--- src/rtl/warp_dispatcher.sv ---
// Warp dispatcher: round-robin intake of kernel launch requests into a FIFO,
// warp-ID allocation and a held dispatch offer toward the SIMD core.
module warp_dispatcher #(
  parameter  int NUM_CORES   = 4,
  parameter  int THREAD_W    = 4,
  parameter  int PC_W        = 32,
  parameter  int QUEUE_DEPTH = 8,
  parameter  int NUM_WARPS   = 16,
  localparam int WID_W       = $clog2(NUM_WARPS),
  localparam int QC_W        = $clog2(QUEUE_DEPTH) + 1
) (
  input  logic                          clk,
  input  logic                          rst,
  input  logic [NUM_CORES-1:0]          req_valid,
  output logic [NUM_CORES-1:0]          req_ready,
  input  logic [NUM_CORES*THREAD_W-1:0] req_threads,
  input  logic [NUM_CORES*PC_W-1:0]     req_pc,
  output logic                          disp_valid,
  input  logic                          disp_ready,
  output logic [THREAD_W-1:0]           disp_threads,
  output logic [PC_W-1:0]               disp_pc,
  output logic [WID_W-1:0]              disp_wid,
  input  logic                          retire_valid,
  input  logic [WID_W-1:0]              retire_wid,
  output logic                          retire_err,
  output logic [QC_W-1:0]               queue_count,
  output logic [WID_W:0]                busy_count
);

  localparam int AW = $clog2(QUEUE_DEPTH);
  localparam int PW = (NUM_CORES > 1) ? $clog2(NUM_CORES) : 1;
  localparam int EW = THREAD_W + PC_W;

  typedef enum logic [0:0] {
    IDLE  = 1'b0,
    OFFER = 1'b1
  } state_t;

  state_t               state_r, state_s;
  logic [PW-1:0]        rr_ptr_r;
  logic [PW-1:0]        scan_s, grant_idx_s;
  logic                 found_s, full_s, hs_s, enq_s, load_s;
  logic [THREAD_W-1:0]  thr_a [NUM_CORES];
  logic [PC_W-1:0]      pc_a  [NUM_CORES];
  logic [EW-1:0]        mem_r [QUEUE_DEPTH];
  logic [EW-1:0]        head_s;
  logic [AW-1:0]        wr_ptr_r, rd_ptr_r;
  logic [QC_W-1:0]      count_r;
  logic [NUM_WARPS-1:0] busy_r, busy_s, alloc_mask_s, clr_mask_s;
  logic                 free_any_s, ret_hit_s, ret_miss_s;
  logic [WID_W-1:0]     free_wid_s;
  logic [WID_W:0]       busy_count_r;
  logic [THREAD_W-1:0]  disp_threads_r;
  logic [PC_W-1:0]      disp_pc_r;
  logic [WID_W-1:0]     disp_wid_r;
  logic                 retire_err_r;

  for (genvar c = 0; c < NUM_CORES; c++) begin : g_unpack
    assign thr_a[c] = req_threads[c*THREAD_W +: THREAD_W];
    assign pc_a[c]  = req_pc[c*PC_W +: PC_W];
  end

  // Round-robin scan: first valid channel at or after rr_ptr, wrapping.
  always_comb begin
    scan_s      = '0;
    grant_idx_s = '0;
    found_s     = 1'b0;
    for (int i = 0; i < NUM_CORES; i++) begin
      scan_s      = PW'((int'(rr_ptr_r) + i) % NUM_CORES);
      grant_idx_s = (!found_s && req_valid[scan_s]) ? scan_s : grant_idx_s;
      found_s     = found_s | req_valid[scan_s];
    end
  end

  // A full FIFO refuses intake even when the head leaves this same cycle.
  assign full_s    = (count_r == QC_W'(QUEUE_DEPTH));
  assign hs_s      = found_s & ~full_s;
  assign req_ready = hs_s ? ({{(NUM_CORES-1){1'b0}}, 1'b1} << grant_idx_s) : '0;
  assign enq_s     = hs_s & (thr_a[grant_idx_s] != '0);
  assign head_s    = mem_r[rd_ptr_r];

  // Lowest free warp ID, taken from the busy set as it stood before this edge.
  always_comb begin
    free_any_s = 1'b0;
    free_wid_s = '0;
    for (int w = 0; w < NUM_WARPS; w++) begin
      free_wid_s = (!free_any_s && !busy_r[w]) ? WID_W'(w) : free_wid_s;
      free_any_s = free_any_s | ~busy_r[w];
    end
  end

  assign load_s       = (count_r != '0) & free_any_s & ((state_r == IDLE) | disp_ready);
  assign ret_hit_s    = retire_valid & busy_r[retire_wid];
  assign ret_miss_s   = retire_valid & ~busy_r[retire_wid];
  assign alloc_mask_s = load_s    ? ({{(NUM_WARPS-1){1'b0}}, 1'b1} << free_wid_s) : '0;
  assign clr_mask_s   = ret_hit_s ? ({{(NUM_WARPS-1){1'b0}}, 1'b1} << retire_wid) : '0;
  assign busy_s       = (busy_r | alloc_mask_s) & ~clr_mask_s;

  // Dispatch FSM next state; an accepted offer is immediately replaced when possible.
  always_comb begin
    state_s = state_r;
    case (state_r)
      IDLE:    state_s = load_s ? OFFER : IDLE;
      OFFER:   state_s = (disp_ready && !load_s) ? IDLE : OFFER;
      default: state_s = IDLE;
    endcase
  end

  // State, pointers, occupancy, busy set and the registered offer.
  always_ff @(posedge clk or posedge rst) begin
    if (rst) begin
      state_r        <= IDLE;
      rr_ptr_r       <= '0;
      wr_ptr_r       <= '0;
      rd_ptr_r       <= '0;
      count_r        <= '0;
      busy_r         <= '0;
      busy_count_r   <= '0;
      disp_threads_r <= '0;
      disp_pc_r      <= '0;
      disp_wid_r     <= '0;
      retire_err_r   <= 1'b0;
    end else begin
      state_r <= state_s;
      if (hs_s) begin
        rr_ptr_r <= (grant_idx_s == PW'(NUM_CORES - 1)) ? '0 : grant_idx_s + PW'(1'b1);
      end else begin
        rr_ptr_r <= rr_ptr_r;
      end
      wr_ptr_r     <= enq_s  ? wr_ptr_r + AW'(1'b1) : wr_ptr_r;
      rd_ptr_r     <= load_s ? rd_ptr_r + AW'(1'b1) : rd_ptr_r;
      count_r      <= count_r + QC_W'(enq_s) - QC_W'(load_s);
      busy_r       <= busy_s;
      busy_count_r <= busy_count_r + (WID_W+1)'(load_s) - (WID_W+1)'(ret_hit_s);
      retire_err_r <= ret_miss_s;
      if (load_s) begin
        disp_threads_r <= head_s[EW-1 -: THREAD_W];
        disp_pc_r      <= head_s[PC_W-1:0];
        disp_wid_r     <= free_wid_s;
      end else begin
        disp_threads_r <= disp_threads_r;
        disp_pc_r      <= disp_pc_r;
        disp_wid_r     <= disp_wid_r;
      end
    end
  end

  // FIFO storage; contents are only meaningful between the pointers.
  always_ff @(posedge clk) begin
    if (enq_s) begin
      mem_r[wr_ptr_r] <= {thr_a[grant_idx_s], pc_a[grant_idx_s]};
    end else begin
      mem_r[wr_ptr_r] <= mem_r[wr_ptr_r];
    end
  end

  assign disp_valid   = (state_r == OFFER);
  assign disp_threads = disp_threads_r;
  assign disp_pc      = disp_pc_r;
  assign disp_wid     = disp_wid_r;
  assign retire_err   = retire_err_r;
  assign queue_count  = count_r;
  assign busy_count   = busy_count_r;

endmodule
--- config.mk ---
export PLATFORM = asap7
export DESIGN_NAME = warp_dispatcher
export DESIGN_NICKNAME = d
export VERILOG_FILES = /design/src/rtl/warp_dispatcher.sv
export SDC_FILE = /design/constraint.sdc
export NUM_CORES = 1
export LEC_CHECK = 0
export BUFFER_PORTS_ARGS = -buffer_cell BUFx2_ASAP7_75t_R
export CAP_MARGIN = 0
export CORE_ASPECT_RATIO = 1.2
export CORE_MARGIN = 1
export CORE_UTILIZATION = 35
export CORNER = TC
export CTS_CLUSTER_SIZE = 20
export DETAILED_ROUTE_END_ITERATION = 12
export PLACE_DENSITY = 0.57
export SLEW_MARGIN = 20
export SYNTH_ARGS = -nofsm -noshare
export SYNTH_HDL_FRONTEND = slang
export SYNTH_SLANG_ARGS = --single-unit
--- constraint.sdc ---
# times in ps, capacitances in fF
create_clock -name clk -period 860 [get_ports clk]
set_input_delay 172 -clock clk [delete_from_list [all_inputs] [get_ports clk]]
set_output_delay 172 -clock clk [all_outputs]
set_load 2 [all_outputs]
==> results summary, run 1 <==
The fraction of registers with async set or reset after synthesis is 20.7%. The data arrival time of the critical path came out at 501 ps. The tool flagged a number of max-cap violations equal to 0.

The maximum fanout count along the critical path came out at 53. The final weighted congestion in routability-driven placement is 0.540. The horizontal die dimension came out at 27.9 um. In this run the number of H-tree levels came out at 1.

Clock tree synthesis selected as its root buffer the cell BUFx8_ASAP7_75t_R. After synthesis, the cell types taking the most area are DFFHQNx1_ASAP7_75t_R (30%), OA21x2_ASAP7_75t_R (12%), NAND2x1_ASAP7_75t_R (12%). The largest area contributor in the synthesized netlist is DFFHQNx1_ASAP7_75t_R. The total count of max-transition violations in the final report is 32. The fraction of layout cells with a size suffix above 1 came out at 42.4%. The area growth from synthesis to layout is 6.13%.

The count of endpoints failing setup in the final report came out at 0. The count of mapped cells out of synthesis is 2154. The startpoint identified for the worst hold timing path is disp_threads[3]$_DFFE_PP0P_.

The checks that failed: max-slew violations. In this run the post-CTS setup repair buffer count came out at 0. The initial standard-cell utilization of the core is 35.5%.

The number of inserted diodes came out at 0. Static timing analysis puts the maximum clock frequency at 1.49 GHz. Once routing completed, OpenROAD measured the worst setup slack at 187 ps. The total global routing overflow is 0. By instance count, the cell type seen most on the critical path is BUFx2_ASAP7_75t_R.

Walking the worst path, the cells encountered are BUFx2, INVx1, AO22x1, OAI21x1, BUFx3, AND3x1, BUFx2. The number of buffers inserted for hold repair after clock tree synthesis is 0. The die extent in y is 33.1 um. The summed area of non-filler cells in the final layout is 300 um2. The number of global-route vias before repair is 17300.

After routing, the total negative slack on setup checks comes to 0 ps. The detailed router finished its first iteration with 459 violations. In the finished design, the share of the clock period the worst path needs comes to 78.2%.

Across all register-to-register paths, the minimum setup slack is 274 ps. The average cell area after synthesis is 0.131 um2. 211 I/O pins were placed. The run finished, with violations left. The hold-critical path depth came out at 1.

The startpoint of the worst register-to-register path is busy_r[1]$_DFF_PP0_. The family of cells with the greatest summed delay on the critical path is compound AO/OA/AOI/OAI gates. The placed standard-cell area came out at 291 um2.

TritonCTS built the clock tree. The portion of synthesized cell area occupied by the leading cell type came out at 29.7%. The final hold violation count came to 0. Clock-pin slew was measured on the worst setup and hold paths at 17 ps. The HPWL after detailed placement is 3.96 mm.

The number of instances in the placed design is 2591. The worst slew slack as a fraction of its limit is -6.35%. The largest individual stage delay along the critical path comes from the cell OAI21x1_ASAP7_75t_R.

The post-synthesis cell type count came out at 34. The number of clock sinks came out at 363. The data required time at the worst endpoint is 688 ps.

The number of nets in the finished design is 2487. The delay of the slowest cell on the worst path is 102 ps. The number of port buffers came out at 210.

The core occupancy in the finished layout is 37.7%. The library cells used most frequently in the layout, excluding fill and tap cells, are NAND2x1_ASAP7_75t_R (375), OA21x2_ASAP7_75t_R (337), DFFHQNx1_ASAP7_75t_R (288). The class of the worst hold path is register to register. The area of the die came out at 925 um2. The total CTS buffers came out at 22. For this design the static power due to leakage is 240 nW.

The first-pass iteration count of the detailed router came out at 4. The buffer levels on the longest clock path is 3. The clock latency on the worst-skew pair is 95 ps. The worst-case clock skew came out at 9.65 ps. The core region is 796 um2.

The flip-flop and latch count after synthesis is 363. Setup repair after global routing left no endpoint under its margin. The final routed wire length divided by cell count came out at 2.30 um.

STA classifies the critical path endpoint as an output pin. The routed via count divided by cell count is 7.13. The number of antenna-violating nets in the routed design is 0.

The terminus of the critical flop-to-flop path is busy_count[4]$_DFF_PP0_. In this run the power density over the cells is 11000 nW/um2. The total number of yosys warnings came out at 1. In this run the cell area of the synthesized design comes to 283 um2. The cell depth of the worst flop-to-flop path came out at 14. The pre-CTS worst setup slack came out at 175 ps. The time the worst path needs with I/O delays and setup is 673 ps. Leaving out fill and tap cells, the most frequent cell in the layout is NAND2x1_ASAP7_75t_R. The number of buffers and inverters on the critical path is 4.

The number of cells upsized or downsized after cts came out at 0. The site row count is 114. At the pin with the least slew margin, the transition time is 340 ps. The worst hold path endpoint is disp_threads[3]$_DFFE_PP0P_. For this run, design rule violations remaining after detail routing come to 0. The final wirelength is 6.04 mm.

The worst-case IR drop observed on VDD is 0.00284 V. The global router's overall resource usage is 7.59%. The startpoint type of the worst setup path is an input port. The maximum number of pins on one net before global-route repair came out at 161. The worst setup path is of the input port to output pin kind. The final cell count without fillers is 2629. Among all flip-flop cells after synthesis, the most frequent one is DFFHQNx1_ASAP7_75t_R. The post-synthesis sequential area ratio is 39.8%. The via count is 18700. The wire length of the first global-routing pass is 9.30 mm.
==> metrics by stage <==
step / hold slack [ps] / total power [mW]
global placement: 56.7 / 2.94
floorplan: 54.8 / 2.84
CTS: 56.3 / 3.32
finish: 55.6 / 3.30
detailed placement: 56.8 / 2.95
global route: 57.1 / 3.43
==> synthesized netlist by cell type, drive strengths merged, types with 2 or more instances <==
cell / instances
NAND2: 375
OR4: 7
OR3: 94
AND3: 11
DFFHQN: 288
FA: 2
AO21: 117
OA211: 162
OAI21: 44
AOI21: 6
DFFASRHQN: 75
XNOR2: 15
INV: 228
AO221: 4
NOR2: 7
OR2: 5
OA21: 337
AOI22: 11
AND2: 181
BUF: 160
AO211: 16
AO32: 3
==> worst max path at each step <==
| stage | start | endpoint | slack, ps | depth (start not counted) |
|---|---|---|---|---|
| final | req_valid[3] | req_ready[3] | 187 | 7 |
| after global routing | req_valid[3] | req_ready[1] | 168 | 7 |
| after CTS | req_valid[3] | req_ready[1] | 180 | 7 |
| after detailed placement | req_valid[3] | mem_r[5][12]$_DFFE_PP_ | 175 | 10 |
| after global placement | req_valid[3] | mem_r[5][11]$_DFFE_PP_ | 179 | 10 |
| after floorplan | retire_wid[0] | busy_count[4]$_DFF_PP0_ | 289 | 13 |
==> logic make-up (layout without fill, tap and decap cells) <==
logic type	after synthesis	count (layout)	share of synthesized area [%]
adder cells (fa/ha/maj)	2	2	0.145
flip-flops	363	363	39.8
AO/OA/AOI/OAI	702	702	26.9
other	1	75	0.0155
XOR/XNOR	15	15	0.857
AND/OR/NAND/NOR	683	683	21.2
buffers and inverters	388	503	11.1
==> cell type report <==
class	instances	area, um2
clock buffer	35	8.06
clock inverter	3	0.554
fill	3945	496
inverter	228	10.0
multi-input combinational	1402	139
sequential	363	112
tap	286	8.34
tie	75	3.28
timing repair buffer	237	18.5
==> power breakdown <==
part,switching [mW],internal (mW),total (mW)
registers,0.178,0.946,1.12
clock network,0.178,0.195,0.373
logic,0.883,0.915,1.80
total,1.24,2.06,3.30
==> routing by layer <==
metal	track usage, %	wire [um]
M2	18.7	2630
M3	15.3	2890
M4	1.31	346
M5	1.56	171
M6	0	0
M7	0	0
==> state kept, by name, summed over array words and instances, names as in the netlist, 2 cells and up <==
| name | count |
|---|---|
| busy_r | 16 |
| wr_ptr_r | 3 |
| disp_threads | 4 |
| rr_ptr_r | 2 |
| disp_wid | 4 |
| rd_ptr_r | 3 |
| busy_count | 5 |
| queue_count | 4 |
| disp_pc | 32 |
| mem_r | 288 |
Power figures use the tool's default switching activity.
==> run 2, diff against run 1 <==
--- a/config.mk
+++ b/config.mk
@@ -13,7 +13,7 @@
 export CORNER = TC
 export CTS_CLUSTER_SIZE = 20
 export DETAILED_ROUTE_END_ITERATION = 12
-export PLACE_DENSITY = 0.57
+export PLACE_DENSITY = 0.59
 export SLEW_MARGIN = 20
 export SYNTH_ARGS = -nofsm -noshare
 export SYNTH_HDL_FRONTEND = slang
==> constraint.sdc (replaced) <==
# times in ps, capacitances in fF
create_clock -name clk -period 560 [get_ports clk]
set_input_delay 112 -clock clk [delete_from_list [all_inputs] [get_ports clk]]
set_output_delay 112 -clock clk [all_outputs]
set_load 2 [all_outputs]
==> run 2 against run 1 <==
Compared with the run above:
- the run now ends clean
- setup slack got worse by 150 ps
- routed wire length rose by 1.6%
- critical path depth decreased by 2
- sequential share of layout area decreased by 0.38 points
- count of clock-buffer cells in the layout stayed put
- critical endpoint unchanged
- highest routed layer unchanged
==> results summary, run 2 (same netlist as run 1, synthesis figures left out) <==
The run finished with clean final reports. The area growth from synthesis to layout is 7.20%. Summing all non-filler instances in the final layout gives an area of 303 um2. The slew at the pin closest to its max-slew limit is 235 ps. The number of global-route vias before repair is 17500. The worst-case clock skew is 12.0 ps.

The I/O pin count is 211. The total count of max-transition violations in the final report is 0. The CTS H-tree depth came out at 1. mem_r holds more flip-flops than any other register. The post-detailed-route DRC marker count is 0. For this configuration, the core starts out at a cell density of 35.5%. Data on the critical path arrives at its endpoint at 412 ps. The number of buffers inserted for hold repair after clock tree synthesis is 0. The most common library cell in the layout ignoring fill and taps is NAND2x1_ASAP7_75t_R. The clock latency on the worst-skew pair is 97 ps.

The count of buffers added by post-CTS timing repair for setup is 0. The logic depth of the worst setup path including buffers came out at 5. The number of clock sinks came out at 363. The maximum number of pins on one net before global-route repair came out at 219. The startpoint of the worst register-to-register path is busy_r[0]$_DFF_PP0_. The critical path starts at rr_ptr_r[0]$_DFFE_PP0P_. Counting along the longest clock path gives a buffer depth of 3. The area of the die came out at 925 um2. The total CTS buffers is 22.

The count of max-cap constraint violations came out at 0. The family of cells with the greatest summed delay on the critical path is compound AO/OA/AOI/OAI gates. The count of endpoints failing setup in the final report came out at 0. The number of nets in the finished design is 2509. The total area of multi-input combinational cells is 139 um2. The setup slack of the critical path after layout is 35.7 ps.

The final routed wire length divided by cell count came out at 2.31 um. The worst path buffer plus inverter count came out at 2. Clock-pin slew was measured on the worst setup and hold paths at 18 ps. Walking the worst path, the cells encountered are AO22x1, OAI21x1, BUFx6f, AND3x1, BUFx2.

The number of inserted diodes is 0. The area occupied by registers is 112 um2. Summed over all nets, the half-perimeter wirelength after detailed placement is 4.00 mm. Summed over all cells, the static leakage comes to 245 nW.

The worst slew slack as a fraction of its limit is 26.4%. The period utilization came out at 93.6%. The final hold violation count is 0. The core occupancy in the finished layout came out at 38.0%.

The number of flip-flops under the largest register name came out at 288. The worst hold path begins at retire_valid. The maximum fanout count along the critical path is 63. The final layout contains routed wiring with a total length of 6.13 mm. Setup repair after global routing left no endpoint under its margin. The die extent in y is 33.1 um. TritonCTS built the clock tree.

The core footprint came out at 796 um2. The startpoint type of the worst setup path is a register. The maximum vdd ir drop is 0.00475 V. The final setup TNS is 0 ps. Before CTS, the worst setup slack after placement is 32.9 ps.

The class of the worst hold path is input port to register. The final weighted congestion in routability-driven placement came out at 0.546. Summing all placed instances gives a cell area of 294 um2. Following the worst setup path forward leads to its endpoint at req_ready[3]. The routed via count divided by cell count is 7.15. The cell depth of the worst flop-to-flop path is 12. The cell chosen for the clock root is BUFx8_ASAP7_75t_R. The fraction of layout cells with a size suffix above 1 is 43.0%. The endpoint identified for the worst register-to-register timing path is busy_count[4]$_DFF_PP0_. In the layout the commonest cells are NAND2x1_ASAP7_75t_R (375), OA21x2_ASAP7_75t_R (337), DFFHQNx1_ASAP7_75t_R (288). After global routing the overflow that remains totals 0. STA classifies the critical path endpoint as an output pin.

The final-layout fill cell count came out at 3862. The worst setup path is of the register to output pin kind. The data required time at the worst endpoint came out at 448 ps. The first routing iteration left 326 violations. The wire length of the first global-routing pass came out at 9.44 mm.

The number of cells upsized or downsized after cts came out at 0. For the finished layout, the period the worst path requires is 524 ps. Dividing total power by cell area gives a power density of 16800 nW/um2.

The number of antenna-violating nets in the routed design is 0. The first-pass iteration count of the detailed router came out at 4. After floorplanning, the core was divided into 114 placement rows.

The number of port buffers is 210. The horizontal die dimension came out at 27.9 um. The via count is 19000. The global router's overall resource usage came out at 7.78%. For this design, the slowest cell found on the critical path is DFFASRHQNx1_ASAP7_75t_R.

The delay of the slowest cell on the worst path came out at 76 ps. The post-route total power came out at 5.10 mW. The fmax came out at 1.91 GHz.

For flop-to-flop paths, the worst setup slack is 45 ps.
-- run 2: area by class of cell --
type / instances / share of cell area, %
Tie cell: 75 / 1.08
Clock buffer: 35 / 2.50
Inverter: 228 / 3.31
Clock inverter: 4 / 0.221
Multi-Input combinational cell: 1402 / 45.8
Tap cell: 286 / 2.75
Timing Repair Buffer: 259 / 7.23
Sequential cell: 363 / 37.1
-- run 2: layer usage --
layer	vias up	routed length (um)	share of wire, %	GRT usage (%)
M1	7435	-	-	-
M4	159	423	6.9	1.35
M2	10500	2550	42	18.7
M7	-	0	0	0
M5	0	178	2.9	1.63
M3	835	2990	49	16.1
M6	0	0	0	0
-- run 2: worst min-delay path by stage --
stage                                  endpoint  depth (start not counted)
floorplan                disp_pc[0]$_DFFE_PP0P_                          1
global placement    disp_threads[3]$_DFFE_PP0P_                          1
detailed placement  disp_threads[3]$_DFFE_PP0P_                          1
CTS                        retire_err$_DFF_PP0_                          2
global route               retire_err$_DFF_PP0_                          2
finish                     retire_err$_DFF_PP0_                          2
-- run 2: where the power goes --
part | switching, mW | leakage, nW | internal [mW] | total (mW)
combinational | 1.38 | 154 | 1.45 | 2.82
sequential | 0.275 | 78.9 | 1.45 | 1.73
clock | 0.274 | 12.0 | 0.279 | 0.552
total | 1.92 | 245 | 3.18 | 5.10
-- run 2: per-stage QoR --
stage               hold WS, ps  cells
finish                     36.7   2652
floorplan                  54.8   2228
detailed placement         56.9   2611
CTS                        33.7   2650
global placement           56.4   2609
global route               32.0   2652
==> run 3, diff against run 2 <==
--- a/config.mk
+++ b/config.mk
@@ -14,6 +14,7 @@
 export CTS_CLUSTER_SIZE = 20
 export DETAILED_ROUTE_END_ITERATION = 12
 export PLACE_DENSITY = 0.59
+export SETUP_SLACK_MARGIN = 50.0
 export SLEW_MARGIN = 20
 export SYNTH_ARGS = -nofsm -noshare
 export SYNTH_HDL_FRONTEND = slang
==> run 3 against run 2 <==
Compared with the run above:
- design area is 0.15% lower
- first-iteration DRC count is 15% higher
- critical path depth is 7 higher
- count of clock-buffer cells in the layout is 2 higher
- hold slack better by 3.0 ps
- critical endpoint is now busy_count[4]$_DFF_PP0_
- die area stayed put
==> results summary, run 3 (same netlist as run 1, synthesis figures left out) <==
For this block, wires on M2 add up to 2.52 mm. The worst-case clock skew came out at 10.8 ps. The congestion estimate from routability-driven global placement came to 0.547. The amount of wire on M4 after detailed routing came out at 380 um.

The total area of multi-input combinational cells is 139 um2. In this run the power spent charging and discharging nets is 1.91 mW. The final wirelength is 6.06 mm. The maximum vdd ir drop came out at 0.00576 V. The portion of total power attributed to sequential cells came out at 33.9%.

The maximum fanout count along the critical path came out at 7. The final cell count without fillers is 2650. The cell chosen for the clock root is BUFx8_ASAP7_75t_R. The clock transition at the register clock pins on the worst setup and hold paths after CTS came out at 17 ps. The worst slew slack as a fraction of its limit is 25.9%. The setup path with the least slack is of type register to register. The wire length of the first global-routing pass is 9.33 mm. The cell internal power dissipation is 3.17 mW. The via count is 18800.

The fraction of power consumed by the clock network is 11.0%. The switching power as a share of total power is 37.6%. The HPWL after detailed placement came out at 3.94 mm.

The slew at the pin closest to its max-slew limit is 237 ps. Across the whole layout, storage elements account for 112 um2. The static power due to leakage came out at 244 nW. In this run the deepest clock path goes through 3 buffers.

The count of max-cap constraint violations came out at 0. TritonCTS built the clock tree. The number of port buffers came out at 210. The routed length on M3 is 2.95 mm. The path class of the tightest hold or removal check is input port to register. The flop-to-flop setup slack is 64 ps. In this run the horizontal extent of the chip is 27.9 um. The pre-CTS worst setup slack is 32.8 ps. The die covers 925 um2. The final-layout fill cell count is 3948. The number of nets in the finished design came out at 2507. From synthesis to final layout, the design area changed by 7.04%.

The number of global-route vias before repair is 17400. Entering global routing, the biggest net connects 219 pins. The CTS H-tree depth is 1.

For the worst-skew pair, the clock arrives at the later sink with an insertion delay of 94 ps. In this run the cell area measured after placement is 293 um2. The count of endpoints failing setup in the final report came out at 0. The fmax is 2.02 GHz.

The number of buffers inserted for hold repair after clock tree synthesis is 0. The site row count is 114. The combinational power share came out at 55.0%. The power density over the cells came out at 16800 nW/um2. STA classifies the critical path startpoint as a register. The clock net in this run drives a total of 363 sinks. After detailed routing, the average wire length per cell comes to 2.29 um. Once placement completed, the tool counted placed cells totaling 2606. The first detailed-routing pass ran for 4 iterations. After global routing the overflow that remains totals 0. The post-detailed-route DRC marker count is 0. Leaving out fill and tap cells, the most frequent cells in the layout are NAND2x1_ASAP7_75t_R (375), OA21x2_ASAP7_75t_R (337), DFFHQNx1_ASAP7_75t_R (288). The summed area of non-filler cells in the final layout is 302 um2. The time the worst path needs with I/O delays and setup is 496 ps. The global router's overall resource usage is 7.64%. Cells with a size suffix above 1 make up 42.9% of the layout. The final hold violation count was 0. The initial standard-cell utilization of the core came out at 35.5%. The worst register-to-register path begins at busy_r[2]$_DFF_PP0_. The final setup TNS came out at 0 ps. Ranked by flip-flop count, first place goes to mem_r.

The repair_antennas step left the layout with diodes totalling 0. The launching element of the worst setup path is busy_r[2]$_DFF_PP0_. Setup repair after global routing left no endpoint under its margin. The total CTS buffers came out at 22. The first-iteration detailed-routing DRC count came out at 375. The period utilization came out at 88.5%. After layout, the design draws a total of 5.08 mW.

The total area inside the core boundary comes to 796 um2. The run finished with clean final reports. The sort of element at the end of the critical path is a register. The I/O pin count came out at 211.

After detailed routing, no signal wire sits above M5. In this run the remaining antenna-violating nets after routing total 0. The total count of max-transition violations in the final report is 0. The worst hold slack came out at 39.8 ps. For the worst setup path, the data arrival time is 569 ps. The setup slack of the critical path after layout is 64.2 ps. The routed via count divided by cell count is 7.11. The number of flip-flops under the largest register name is 288. In this run the most critical hold path is launched from retire_valid.

The data required time at the worst endpoint is 633 ps. The die extent in y came out at 33.1 um. The core occupancy in the finished layout is 38.0%. The library cell used most frequently in the layout, excluding fill and tap cells, is NAND2x1_ASAP7_75t_R.
## run 3: cell types whose count changed in the layout (fill, tap and decap cells not counted), sizes merged
cell	delta
INV	-2
## run 3: cell type report
class,count,share of cell area [%]
inverter,228,3.31
clock inverter,2,0.149
clock buffer,37,2.63
tap,286,2.76
multi-input combinational,1402,45.9
sequential,363,37.2
tie,75,1.08
timing repair buffer,257,7.03
## run 3: power groups by stage
stage,registers [mW],clock network (mW),logic [mW]
2_1_floorplan,1.72,0,2.64
3_3_place_gp,1.75,0,2.78
3_5_place_dp,1.75,0,2.79
4_1_cts,1.73,0.572,2.81
5_1_grt,1.75,0.593,2.96
6_report,1.72,0.561,2.80
## run 3: routing by layer
layer	global-route usage, %	vias up
M1	-	7431
M5	1.85	0
M7	0	-
M2	18.3	10500
M4	1.18	148
M3	15.8	791
M6	0	0
## run 3: worst paths after layout
check	endpoint	depth (start not counted)
max reg2reg	busy_count[4]$_DFF_PP0_	12
min in group asynchronous	disp_pc[4]$_DFFE_PP0P_	2
min	retire_err$_DFF_PP0_	2
min reg2reg	disp_pc[16]$_DFFE_PP0P_	1
max in group asynchronous	disp_valid$_DFF_PP0_	3
max	busy_count[4]$_DFF_PP0_	12
## run 3: worst max-delay path: stages (launching register included)
cell and delay (ps):
DFFASRHQNx1_ASAP7_75t_R 67, OR4x1_ASAP7_75t_R 61, OR4x1_ASAP7_75t_R 61, OR3x1_ASAP7_75t_R 37, OA21x2_ASAP7_75t_R 23, OA21x2_ASAP7_75t_R 25
XNOR2x2_ASAP7_75t_R 32, OR2x2_ASAP7_75t_R 26, FAx1_ASAP7_75t_R 33, INVx1_ASAP7_75t_R 20, OR4x1_ASAP7_75t_R 39, AND2x2_ASAP7_75t_R 22
XNOR2x2_ASAP7_75t_R 28
## run 3: repair_timing
| action | CTS | global route |
|---|---|---|
| setup buffers | 1 | 2 |
| setup endpoints to repair | 2 | 2 |
| pin swaps | 1 | 0 |
| gates resized for setup | 2 | 0 |
